==> src/rtl/hazard_ctrl.sv <==
// hazard_ctrl: stall / flush / bubble control for an N-stage in-order pipeline.
// Stage 0 is ifetch (youngest) and stage NUM_STAGES_P-1 is writeback (oldest).
// Per-port FSMs track outstanding imem/dmem requests, drop responses orphaned
// by a flush, and raise a sticky timeout when a port hangs.
// Optional feature macro: HAZARD_PERF_EN (adds stall_cnt_o / flush_cnt_o).
module hazard_ctrl #(
  parameter int unsigned NUM_STAGES_P = 6,
  parameter int unsigned IFETCH_IDX_P = 0,
  parameter int unsigned MEM_IDX_P    = 4,
  parameter int unsigned TIMEOUT_P    = 255,
  parameter int unsigned CNT_WIDTH_P  = 32
) (
  input  logic                    clk_i,
  input  logic                    rst_i,
  input  logic                    imem_req_v_i,
  input  logic                    imem_resp_v_i,
  input  logic                    dmem_req_v_i,
  input  logic                    dmem_resp_v_i,
  input  logic [NUM_STAGES_P-1:0] br_v_i,
  output logic [NUM_STAGES_P-1:0] stall_v_o,
  output logic [NUM_STAGES_P-1:0] flush_v_o,
  output logic [NUM_STAGES_P-1:0] bubble_v_o,
  output logic                    imem_discard_o,
  output logic                    dmem_discard_o,
  output logic                    timeout_v_o
`ifdef HAZARD_PERF_EN
  ,
  output logic [CNT_WIDTH_P-1:0]  stall_cnt_o,
  output logic [CNT_WIDTH_P-1:0]  flush_cnt_o
`endif
);

  typedef enum logic [1:0] {
    IDLE  = 2'd0,
    WAIT  = 2'd1,
    DRAIN = 2'd2
  } port_state_e;

  localparam int unsigned TO_W = (TIMEOUT_P > 0) ? $clog2(TIMEOUT_P + 1) : 1;
  localparam logic [TO_W-1:0] TO_LIMIT = TO_W'(TIMEOUT_P);

  // Reject illegal geometries at elaboration time.
  if (NUM_STAGES_P < 3 || IFETCH_IDX_P >= MEM_IDX_P || MEM_IDX_P >= NUM_STAGES_P ||
      CNT_WIDTH_P == 0) begin : g_bad_params
    $error("hazard_ctrl: illegal parameter combination");
  end

  port_state_e     imem_state_q, imem_state_d;
  port_state_e     dmem_state_q, dmem_state_d;
  logic [TO_W-1:0] imem_to_cnt_q, imem_to_cnt_d;
  logic [TO_W-1:0] dmem_to_cnt_q, dmem_to_cnt_d;
  logic            timeout_q, timeout_d;

  logic                    imem_stall, dmem_stall;
  logic [NUM_STAGES_P-1:0] stall_raw, flush_raw, bubble_raw;

  // Port FSM transition; a response always wins over a same-cycle flush.
  function automatic port_state_e port_next(input port_state_e st, input logic req,
                                            input logic resp, input logic flush);
    port_state_e nxt;
    nxt = st;
    case (st)
      IDLE:    nxt = req ? WAIT : IDLE;
      WAIT: begin
        if (resp)       nxt = req ? WAIT : IDLE;
        else if (flush) nxt = DRAIN;
        else            nxt = WAIT;
      end
      DRAIN:   nxt = resp ? IDLE : DRAIN;
      default: nxt = IDLE;
    endcase
    return nxt;
  endfunction

  // Timeout counter: runs while a request is outstanding, saturates at the limit.
  function automatic logic [TO_W-1:0] to_next(input port_state_e st, input logic resp,
                                              input logic [TO_W-1:0] cnt);
    logic [TO_W-1:0] nxt;
    if (st == IDLE || resp)  nxt = '0;
    else if (cnt == TO_LIMIT) nxt = cnt;
    else                      nxt = cnt + TO_W'(1);
    return nxt;
  endfunction

  // Combinational stall/flush/bubble masks; zero latency from resp and br_v_i.
  always_comb begin
    imem_stall = ((imem_state_q == WAIT) & ~imem_resp_v_i) | (imem_state_q == DRAIN);
    dmem_stall = ((dmem_state_q == WAIT) & ~dmem_resp_v_i) | (dmem_state_q == DRAIN);
    stall_raw  = '0;
    flush_raw  = '0;
    bubble_raw = '0;
    for (int unsigned s = 0; s < NUM_STAGES_P; s++) begin
      stall_raw[s] = (imem_stall & (IFETCH_IDX_P >= s)) | (dmem_stall & (MEM_IDX_P >= s));
      flush_raw[s] = |(br_v_i >> (s + 1));
    end
    for (int unsigned s = 1; s < NUM_STAGES_P; s++) begin
      bubble_raw[s] = stall_raw[s-1] & ~stall_raw[s] & ~flush_raw[s];
    end
  end

  // Next-state for both port FSMs, their timeout counters and the sticky flag.
  always_comb begin
    imem_state_d  = port_next(imem_state_q, imem_req_v_i, imem_resp_v_i,
                              flush_raw[IFETCH_IDX_P]);
    dmem_state_d  = port_next(dmem_state_q, dmem_req_v_i, dmem_resp_v_i,
                              flush_raw[MEM_IDX_P]);
    imem_to_cnt_d = to_next(imem_state_q, imem_resp_v_i, imem_to_cnt_q);
    dmem_to_cnt_d = to_next(dmem_state_q, dmem_resp_v_i, dmem_to_cnt_q);
    timeout_d     = timeout_q;
    if (TIMEOUT_P != 0 && (imem_to_cnt_d == TO_LIMIT || dmem_to_cnt_d == TO_LIMIT)) begin
      timeout_d = 1'b1;
    end
  end

  // Port FSM and timeout state registers.
  always_ff @(posedge clk_i) begin
    if (rst_i) begin
      imem_state_q  <= IDLE;
      dmem_state_q  <= IDLE;
      imem_to_cnt_q <= '0;
      dmem_to_cnt_q <= '0;
      timeout_q     <= 1'b0;
    end else begin
      imem_state_q  <= imem_state_d;
      dmem_state_q  <= dmem_state_d;
      imem_to_cnt_q <= imem_to_cnt_d;
      dmem_to_cnt_q <= dmem_to_cnt_d;
      timeout_q     <= timeout_d;
    end
  end

  // Output drive; everything is held low while reset is asserted.
  always_comb begin
    stall_v_o      = rst_i ? '0 : stall_raw;
    flush_v_o      = rst_i ? '0 : flush_raw;
    bubble_v_o     = rst_i ? '0 : bubble_raw;
    imem_discard_o = ~rst_i & (imem_state_q == DRAIN) & imem_resp_v_i;
    dmem_discard_o = ~rst_i & (dmem_state_q == DRAIN) & dmem_resp_v_i;
    timeout_v_o    = ~rst_i & timeout_q;
  end

`ifdef HAZARD_PERF_EN
  logic [CNT_WIDTH_P-1:0] stall_cnt_q, stall_cnt_d;
  logic [CNT_WIDTH_P-1:0] flush_cnt_q, flush_cnt_d;

  // Saturating event counters: stall cycles and redirect cycles.
  always_comb begin
    stall_cnt_d = stall_cnt_q;
    flush_cnt_d = flush_cnt_q;
    if (|stall_raw && stall_cnt_q != '1)                    stall_cnt_d = stall_cnt_q + 1'b1;
    if (|br_v_i[NUM_STAGES_P-1:1] && flush_cnt_q != '1)     flush_cnt_d = flush_cnt_q + 1'b1;
  end

  // Performance counter registers.
  always_ff @(posedge clk_i) begin
    if (rst_i) begin
      stall_cnt_q <= '0;
      flush_cnt_q <= '0;
    end else begin
      stall_cnt_q <= stall_cnt_d;
      flush_cnt_q <= flush_cnt_d;
    end
  end

  // Counter outputs, held low during reset.
  always_comb begin
    stall_cnt_o = rst_i ? '0 : stall_cnt_q;
    flush_cnt_o = rst_i ? '0 : flush_cnt_q;
  end
`endif

endmodule
==> config.mk <==
export PLATFORM = asap7
export DESIGN_NAME = hazard_ctrl
export DESIGN_NICKNAME = d
export VERILOG_FILES = /design/src/rtl/hazard_ctrl.sv
export SDC_FILE = /design/constraint.sdc
export NUM_CORES = 1
export LEC_CHECK = 0
export ABC_AREA = 1
export BUFFER_PORTS_ARGS = -buffer_cell BUFx4_ASAP7_75t_R
export CAP_MARGIN = 20
export CORE_MARGIN = 3
export CORE_UTILIZATION = 51
export CORNER = BC
export CTS_BUF_LIST = BUFx8_ASAP7_75t_R
export DETAILED_ROUTE_END_ITERATION = 10
export PLACE_DENSITY = 0.9
export SYNTH_ARGS = -nofsm -noshare
export SYNTH_HDL_FRONTEND = slang
export SYNTH_SLANG_ARGS = --single-unit
==> constraint.sdc <==
# times in ps, capacitances in fF
create_clock -name clk_i -period 145 [get_ports clk_i]
set_input_delay 14.5 -clock clk_i [delete_from_list [all_inputs] [get_ports clk_i]]
set_output_delay 14.5 -clock clk_i [all_outputs]
set_load 2 [all_outputs]
; ---- After elaboration in Yosys (flattened, before gate mapping)
; Cells that the tools add are included.
[totals]
reg_bits = 21
input_bits = 12
out_inout_bits = 21
word_cells = 58
[op_classes]
n_addsub = 2
n_eq_ne = 8
mux = 17
bitwise = 17
reduce_logical = 9
[ops]
columns = op, count
row1 = $eq A8 B8 Y1 const B, 4
row2 = $mux W8, 4
row3 = $add A8 B1 Y8 const B, 2
row4 = $mux W2, 6
row5 = $pmux W2 S3, 2
row6 = $mux W5, 2
row7 = $and A1 B1 Y1, 9
row8 = $mux W6, 1
row9 = $not A1 Y1, 5
row10 = $reduce_or A5 Y1, 1
row11 = $eq A2 B1 Y1 const B, 2
row12 = $eq A2 B2 Y1 const B, 2
row13 = $logic_not A2 Y1, 2
row14 = $reduce_or A4 Y1, 1
row15 = $logic_or A1 B1 Y1, 3
row16 = $or A1 B1 Y1, 3
row17 = $reduce_or A3 Y1, 1
row18 = $mux W1, 2
row19 = $reduce_or A2 Y1, 1

; ---- Longest topological paths before layout
; Gate-level depths: netlist (run 1).
[depth]
word_depth = 7
depth_mapped = 8
depth_no_buf = 8

; ---- Least setup slack after synthesis (run 1)
; OpenSTA, ideal clock, no wires.
[synth_path]
kind = register -> register
start = register dmem_to_cnt_q[0]
end = register timeout_q
setup_time_ps = 14.2
arrival_time_ps = 153.7
setup_slack_ps = -22.9
path_stages_with_launch = 9
path_buffers = 0
path_cell_list = DFFHQNx1 NOR2x2 NAND2x2 NOR2x2 XOR2x2 AOI21x1 NOR2x1 NAND2x1 AOI21x1
[synth_via]
elab_chain_cells = 5
elab_cells_between_ends = 6
classes_between = 1 x add/sub / 2 x eq/ne / 2 x mux / 1 x reduce/logical
[synth_rtl]
columns = item, line_no
row1 = "start, declared", 51  ; logic [TO_W-1:0] dmem_to_cnt_q, dmem_to_cnt_d;
row2 = "start signal, assigned", 127  ; dmem_to_cnt_q <= dmem_to_cnt_d;
row3 = $add A8 B1 Y8 / $eq A8 B8 Y1 (equally long branches), "81, 80"
row4 = $mux W8 (*), 80  ; else if (cnt == TO_LIMIT) nxt = cnt;
row5 = $mux W8 (*), 79  ; if (st == IDLE || resp) nxt = '0;
row6 = $eq A8 B8 Y1 (*), 110  ; if (TIMEOUT_P != 0 && (imem_to_cnt_d == TO_LIMIT || dmem_to_cnt_d == TO_LIMIT)) begin
row7 = $logic_or A1 B1 Y1 (*), 110
row8 = "end signal, assigned", 128  ; timeout_q <= timeout_d;
row9 = "end, declared", 52  ; logic timeout_q, timeout_d;
; Mark *: on every way between the ends. The rest lies on a longest branch, timed or not.
; A chain may end at the register's enable or synchronous reset.

; ---- Final worst setup path (run 1)
[layout_path]
start = register dmem_state_q[1]
end = output stall_v_o[0]
[layout_via]
elab_chain_cells = 5
elab_cells_between_ends = 6
classes_between = 2 x eq/ne / 1 x mux / 3 x bitwise
[layout_rtl]
columns = item, line_no
row1 = "start, declared", 49  ; port_state_e dmem_state_q, dmem_state_d;
row2 = "start signal, assigned", 125  ; dmem_state_q <= dmem_state_d;
row3 = $eq A2 B1 Y1, 88  ; dmem_stall = ((dmem_state_q == WAIT) & ~dmem_resp_v_i) | (dmem_state_q == DRAIN);
row4 = $and A1 B1 Y1, 88
row5 = $or A1 B1 Y1 (*), 88
row6 = $or A1 B1 Y1 (*), 93  ; stall_raw[s] = (imem_stall & (IFETCH_IDX_P >= s)) | (dmem_stall & (MEM_IDX_P >= s));
row7 = $mux W5 (*), 134  ; stall_v_o = rst_i ? '0 : stall_raw;
row8 = "end, declared", 20  ; output logic [NUM_STAGES_P-1:0] stall_v_o,
; Marks and branches as above.

==> impl_metrics.py, run 1 <==
metrics = {
    "drt": {
        "routed_via_density": 5.764,
        "drtPass1Iterations": 4,
        "post_drt_wl_per_cell_um": 1.756,
        "num_vias": 1441,
        "drc": 0,
        "drt-initial-drc-count": 2,
        "drt-total-wl_um": 439,
        "ant_nets": 0,
    },
    "timing": {
        "setup_ws_ps": -35.06,
        "max_slew_margin": 0.7680,
        "tightest_slew_ps": 74.24,
        "rsz0062_at_grt": "yes",
        "finalCriticalPeriod_ps": 180.1,
        "period_share": 1.242,
        "drv_slew": 0,
        "clock-skew-final_ps": 1.684,
        "hold_ws_ps": 5.602,
        "final_hold_viol_count": 0,
        "setup_viol": 18,
        "clock.fmax_ghz": 5.554,
    },
    "critical_path": {
        "r2r_setup_slack_ps": -15,
        "reg2reg_depth": 8,
        "critPathLaunch": "dmem_state_q[1]",
        "cp-end-kind": "output port",
        "worst_setup_path_start_kind": "flip-flop",
        "cp_max_fo": 4,
        "required_ps": 131,
        "path_class": "reg2out",
        "r2r_start": "dmem_to_cnt_q[1]",
        "regToRegEndpoint": "timeout_q",
        "worstPathArrival_ps": 166,
    },
    "layout": {
        "final_nets": 221,
        "final_common_cell": "BUFx3",
        "area_delta_synth_final_pct": 37.53,
        "fin_cells": 250,
        "final_cell_mix": "27 x BUFx3, 20 x DFFHQNx1, 18 x INVx1",
        "num_antenna_cells": 0,
        "layout-drive-gt1-share": 0.5529,
    },
    "cts": {
        "clk_pin_slew_ps": 13,
        "clk_latency_ps": 35,
        "clock-root-buffer": "BUFx8",
        "cts_tree": "done",
        "numCtsBuffers": 3,
        "cts_sinks": 21,
        "htree_levels": 1,
        "ctsHoldBuffers": 0,
        "cts.path.max_buffers": 2,
    },
    "pwr": {
        "peakVddDrop_mv": 7.396,
        "cellPowerDensity_nw_per_um2": 18160,
        "leakage_nw": 19.76,
    },
    "synthesis": {
        "synth.top_cell.area_share": 0.3184,
        "synth_area_leaders": "DFFHQNx1 32%, NOR2x1 7.7%, XOR2x2 7.5%",
        "ys_ff_latch": 21,
        "netlist_instances": 155,
        "yosysTopAreaCell": "DFFHQNx1",
        "yosysWarnings": 1,
        "syn_avg_cell_area_um2": 0.1241,
        "yosysSeqAreaShare": 0.3184,
        "syn_area_um2": 19.23,
        "synth_cell_types": 25,
    },
    "global_routing": {
        "grt_pass1_wl_um": 677,
        "grt_pass1_vias": 1459,
        "overflow": 0,
        "grt_max_degree": 17,
        "grt_usage": 0.03512,
    },
    "place": {
        "port_buffers": 25,
        "pre_cts_ws_ps": -18.13,
        "gp_congestion": 0.5205,
        "post-dp-hpwl_um": 358.4,
        "dp.cells": 239,
    },
    "floorplanning": {
        "die_h_um": 12.14,
        "core_area_um2": 34.60,
        "die_area_um2": 147.4,
        "start_util": 0.5558,
        "rows": 21,
        "io_pins": 33,
        "die_x_um": 12.14,
    },
    "min_path": {
        "hold_class": "in2reg",
        "whs_endpoint": "dmem_state_q[0]",
        "min_from": "dmem_req_v_i",
        "min_path_cells": 3,
    },
    "flow_run": {
        "cap_violations": 0,
    },
    "status": {
        "status": "finished, violations left",
        "violations": "negative setup slack",
    },
}
==> synthesized netlist by cell type, drive strengths merged <==
master and number:
DFFHQN 21, AOI22 1, AND2 7, AND4 3
OA21 13, OA211 8, INV 20, XOR2 9
OR2 2, TIELO 1, AND3 8, OR3 1
AOI21 7, NAND2 4, BUF 12, NOR2 22
NOR3 2, OAI21 2, AO21 8, XNOR2 1
NAND3 3
==> flip-flops by register name, indices dropped and copies added, names as in the netlist <==
name	cells
timeout_q	1
imem_to_cnt_q	8
imem_state_q	2
dmem_to_cnt_q	8
dmem_state_q	2
==> how the worst max path moves through the flow <==
stage / endpoint / slack, ps / depth (start not counted)
6_report: stall_v_o[0] / -35 / 5
5_1_grt: stall_v_o[0] / -38 / 5
4_1_cts: bubble_v_o[5] / -37 / 6
3_5_place_dp: timeout_q / -18 / 8
3_3_place_gp: timeout_q / -14 / 8
2_1_floorplan: timeout_q / -17 / 8
==> routing by layer <==
metal  routed length [um]  GRT usage  share of wire  up-vias
M4                     96    0.04058           0.22       13
M2                    127    0.04997           0.29      756
M1                      -          -              -      598
M5                     19    0.01682          0.043        0
M3                    197    0.06769           0.45       74
M6                      0          0              0        0
M7                      0          0              0        -
==> final cells by class <==
| class | instances | area, um^2 |
|---|---|---|
| Clock buffer | 3 | 0.5249 |
| Clock inverter | 1 | 0.05832 |
| Fill cell | 157 | 8.150 |
| Inverter | 20 | 0.9040 |
| Multi-Input combinational cell | 101 | 11.56 |
| Sequential cell | 21 | 6.138 |
| Tap cell | 42 | 1.225 |
| Tie cell | 6 | 0.2624 |
| Timing Repair Buffer | 56 | 5.774 |
==> timing repair <==
action,CTS,global route
setup endpoints to repair,19,19
setup buffers,5,2
cloned,0,0
pin swaps,10,9
gates resized for setup,21,3
==> worst max-delay path: stages (launching register included) <==
cell	delay [ps]
DFFHQNx1	47
AND3x4	29
NOR2x2	10
NOR2x2	10
AO21x1	19
BUFx4f	15
==> stage by stage <==
step                        util  cell area (um^2)  setup TNS, ps  power (W)
after floorplan                -             19.46         -21.60  0.0002795
after global placement    0.7071             24.47         -73.38  0.0003059
after detailed placement  0.7071             24.47         -117.3  0.0003073
after CTS                 0.7526             26.04         -275.7  0.0004761
after global routing      0.7644             26.45         -331.7  0.0004895
final                     0.7644             26.45         -269.1  0.0004802
==> kinds of logic after synthesis <==
family	count (synthesis)	share of synthesized area
DFF	21	0.3184
buffers and inverters	32	0.09098
xor gates and xnor gates	10	0.08340
AOI/OAI and AO/OA	39	0.2161
other	1	0.002274
and+or+nand+nor	52	0.2889
==> report_power, final <==
part | switching, W | internal [W] | leakage (nW)
clock | 0.0000747 | 0.0000963 | 0.489
sequential | 0.00000305 | 0.000223 | 3.50
combinational | 0.0000393 | 0.0000441 | 15.8
total | 0.000117 | 0.000363 | 19.8
Note: power is estimated with default switching activity, not from simulation.
==> run 2: changes to the inputs <==
--- a/config.mk
+++ b/config.mk
@@ -9,11 +9,11 @@
 export BUFFER_PORTS_ARGS = -buffer_cell BUFx4_ASAP7_75t_R
 export CAP_MARGIN = 20
 export CORE_MARGIN = 3
-export CORE_UTILIZATION = 51
+export CORE_UTILIZATION = 58
 export CORNER = BC
 export CTS_BUF_LIST = BUFx8_ASAP7_75t_R
 export DETAILED_ROUTE_END_ITERATION = 10
-export PLACE_DENSITY = 0.9
+export PLACE_DENSITY = 0.95
 export SYNTH_ARGS = -nofsm -noshare
 export SYNTH_HDL_FRONTEND = slang
 export SYNTH_SLANG_ARGS = --single-unit
==> constraint.sdc (replaced) <==
# times in ps, capacitances in fF
create_clock -name clk_i -period 210 [get_ports clk_i]
set_input_delay 21 -clock clk_i [delete_from_list [all_inputs] [get_ports clk_i]]
set_output_delay 21 -clock clk_i [all_outputs]
set_load 2 [all_outputs]
==> impl_metrics.py, run 2 (synthesized netlist as in run 1, its figures left out) <==
metrics = {
    "drt": {
        "drtPass1Iterations": 4,
        "routed_via_density": 5.949,
        "drc": 0,
        "dr_wl_m3_um": 141,
        "wl_m4_um": 99,
        "post_drt_wl_per_cell_um": 1.664,
        "m2_length_um": 106,
        "ant_nets": 0,
        "drt-initial-drc-count": 12,
        "drt-total-wl_um": 361,
        "num_vias": 1291,
    },
    "critical_path": {
        "cpMostUsedCell": "NOR2x1",
        "worst_setup_path_start_kind": "flip-flop",
        "cp-end-kind": "output port",
        "slowest_delay_ps": 43,
        "worstPathArrival_ps": 180,
        "crit_slowest_cell": "DFFHQNx1",
        "cp_cell_sequence": "INVx2, AND3x1, NOR2x1, NOR2x1, AO21x1, BUFx4",
        "cp_max_fo": 6,
        "path_class": "reg2out",
        "required_ps": 189,
    },
    "floorplanning": {
        "core_area_um2": 30.91,
        "die_x_um": 11.76,
        "io_pins": 33,
        "die_h_um": 11.76,
        "die_area_um2": 138.3,
        "rows": 20,
        "start_util": 0.6222,
    },
    "pwr": {
        "peakVddDrop_mv": 11.42,
        "report.power.total_w": 0.0003168,
        "intPower_w": 0.0002434,
        "power_frac_seq": 0.496,
        "cellPowerDensity_nw_per_um2": 13850,
        "swShare": 0.2315,
        "power_frac_clock": 0.358,
        "leakage_nw": 14.62,
        "pwr-share-comb": 0.146,
        "switching_power_w": 0.00007333,
    },
    "layout": {
        "final_common_cell": "BUFx4",
        "final_cell_mix": "25 x BUFx4, 21 x DFFHQNx1, 20 x INVx1",
        "area_delta_synth_final_pct": 18.95,
        "num_antenna_cells": 0,
        "final_nets": 190,
        "utilization": 0.7401,
        "top_regs": "dmem_to_cnt_q: 8 flops, imem_to_cnt_q: 8 flops",
        "final_area_um2": 22.88,
        "layout-drive-gt1-share": 0.4350,
    },
    "global_routing": {
        "grtUsagem2": 0.05317,
        "busiest_layer": "M2",
        "use_m4": 0.04788,
        "grt_usage": 0.03284,
        "grt_pass1_vias": 1240,
        "overflow": 0,
        "m3_usage": 0.05129,
        "grt_pass1_wl_um": 585,
        "grt_max_degree": 17,
    },
    "cts": {
        "clk_latency_ps": 34,
        "cts_sinks": 21,
        "htree_levels": 1,
        "cts_tree": "done",
        "cts.path.max_buffers": 2,
        "numCtsBuffers": 3,
        "ctsHoldBuffers": 0,
        "clock-root-buffer": "BUFx8",
        "clk_pin_slew_ps": 12,
    },
    "timing": {
        "clock.fmax_ghz": 4.983,
        "finalCriticalPeriod_ps": 200.7,
        "clock-skew-final_ps": 0.8072,
        "final_hold_viol_count": 0,
        "setup_tns_ps": 0,
        "setup_viol": 0,
        "setup_ws_ps": 9.301,
        "max_slew_margin": 0.7865,
        "drv_slew": 0,
        "period_share": 0.9557,
        "tightest_slew_ps": 68.31,
        "rsz0062_at_grt": "no",
    },
    "place": {
        "port_buffers": 25,
        "gp_congestion": 0.4890,
        "pre_cts_ws_ps": 33.04,
        "placed_area_um2": 22.29,
        "post-dp-hpwl_um": 303.7,
    },
    "status": {
        "status": "completed",
    },
    "flow_run": {
        "cap_violations": 0,
    },
    "min_path": {
        "hold_class": "in2reg",
    },
}
==> run 2: cell type report <==
type | count | area [um^2]
Multi-Input combinational cell | 101 | 11.31
Fill cell | 143 | 8.034
Sequential cell | 21 | 6.124
Timing Repair Buffer | 25 | 2.552
Tap cell | 40 | 1.166
Inverter | 20 | 0.8894
Clock buffer | 3 | 0.5249
Tie cell | 6 | 0.2624
Clock inverter | 1 | 0.04374
==> run 2: routing by layer <==
metal,vias up,share of wire
M7,-,0
M4,11,0.27
M1,537,-
M3,73,0.39
M5,0,0.039
M2,670,0.29
M6,0,0
==> run 2: what timing repair did <==
item / in CTS / in global routing
endpoints found under the setup margin: 0 / 1
gates resized for setup: 0 / 1
setup buffers: 0 / 0
==> run 2: worst max-delay path, delay by kind of cell (launching register included) <==
kind	cells	cell delay [ps]
buffers and inverters	2	32
AND/OR/NAND/NOR	3	53
AO/OA/AOI/OAI	1	15
flip-flops	1	43
==> run 2: worst paths after layout <==
kind                            slack, ps             start  cells past startpoint                to
worst max-delay path                    9   dmem_state_q[0]                      6      stall_v_o[0]
worst min-delay path                    5             rst_i                      2         timeout_q
worst max register to register         34  dmem_to_cnt_q[0]                      8         timeout_q
worst min register to register         47  imem_to_cnt_q[7]                      2  imem_to_cnt_q[7]
==> run 2: metrics by stage <==
step,hold slack [ps],cells
final,4.615,217
after global routing,5.493,217
after CTS,4.417,217
after detailed placement,41.27,213
after global placement,40.34,213
after floorplan,28.33,160
==> run 2: power groups by stage <==
stage	Sequential [W]	Combinational, W	Clock, W
3_5_place_dp	0.000162	0.0000456	0
4_1_cts	0.000157	0.0000458	0.000115
2_1_floorplan	0.000161	0.0000317	0
6_report	0.000157	0.0000461	0.000114
5_1_grt	0.000157	0.0000481	0.000118
3_3_place_gp	0.000162	0.0000450	0
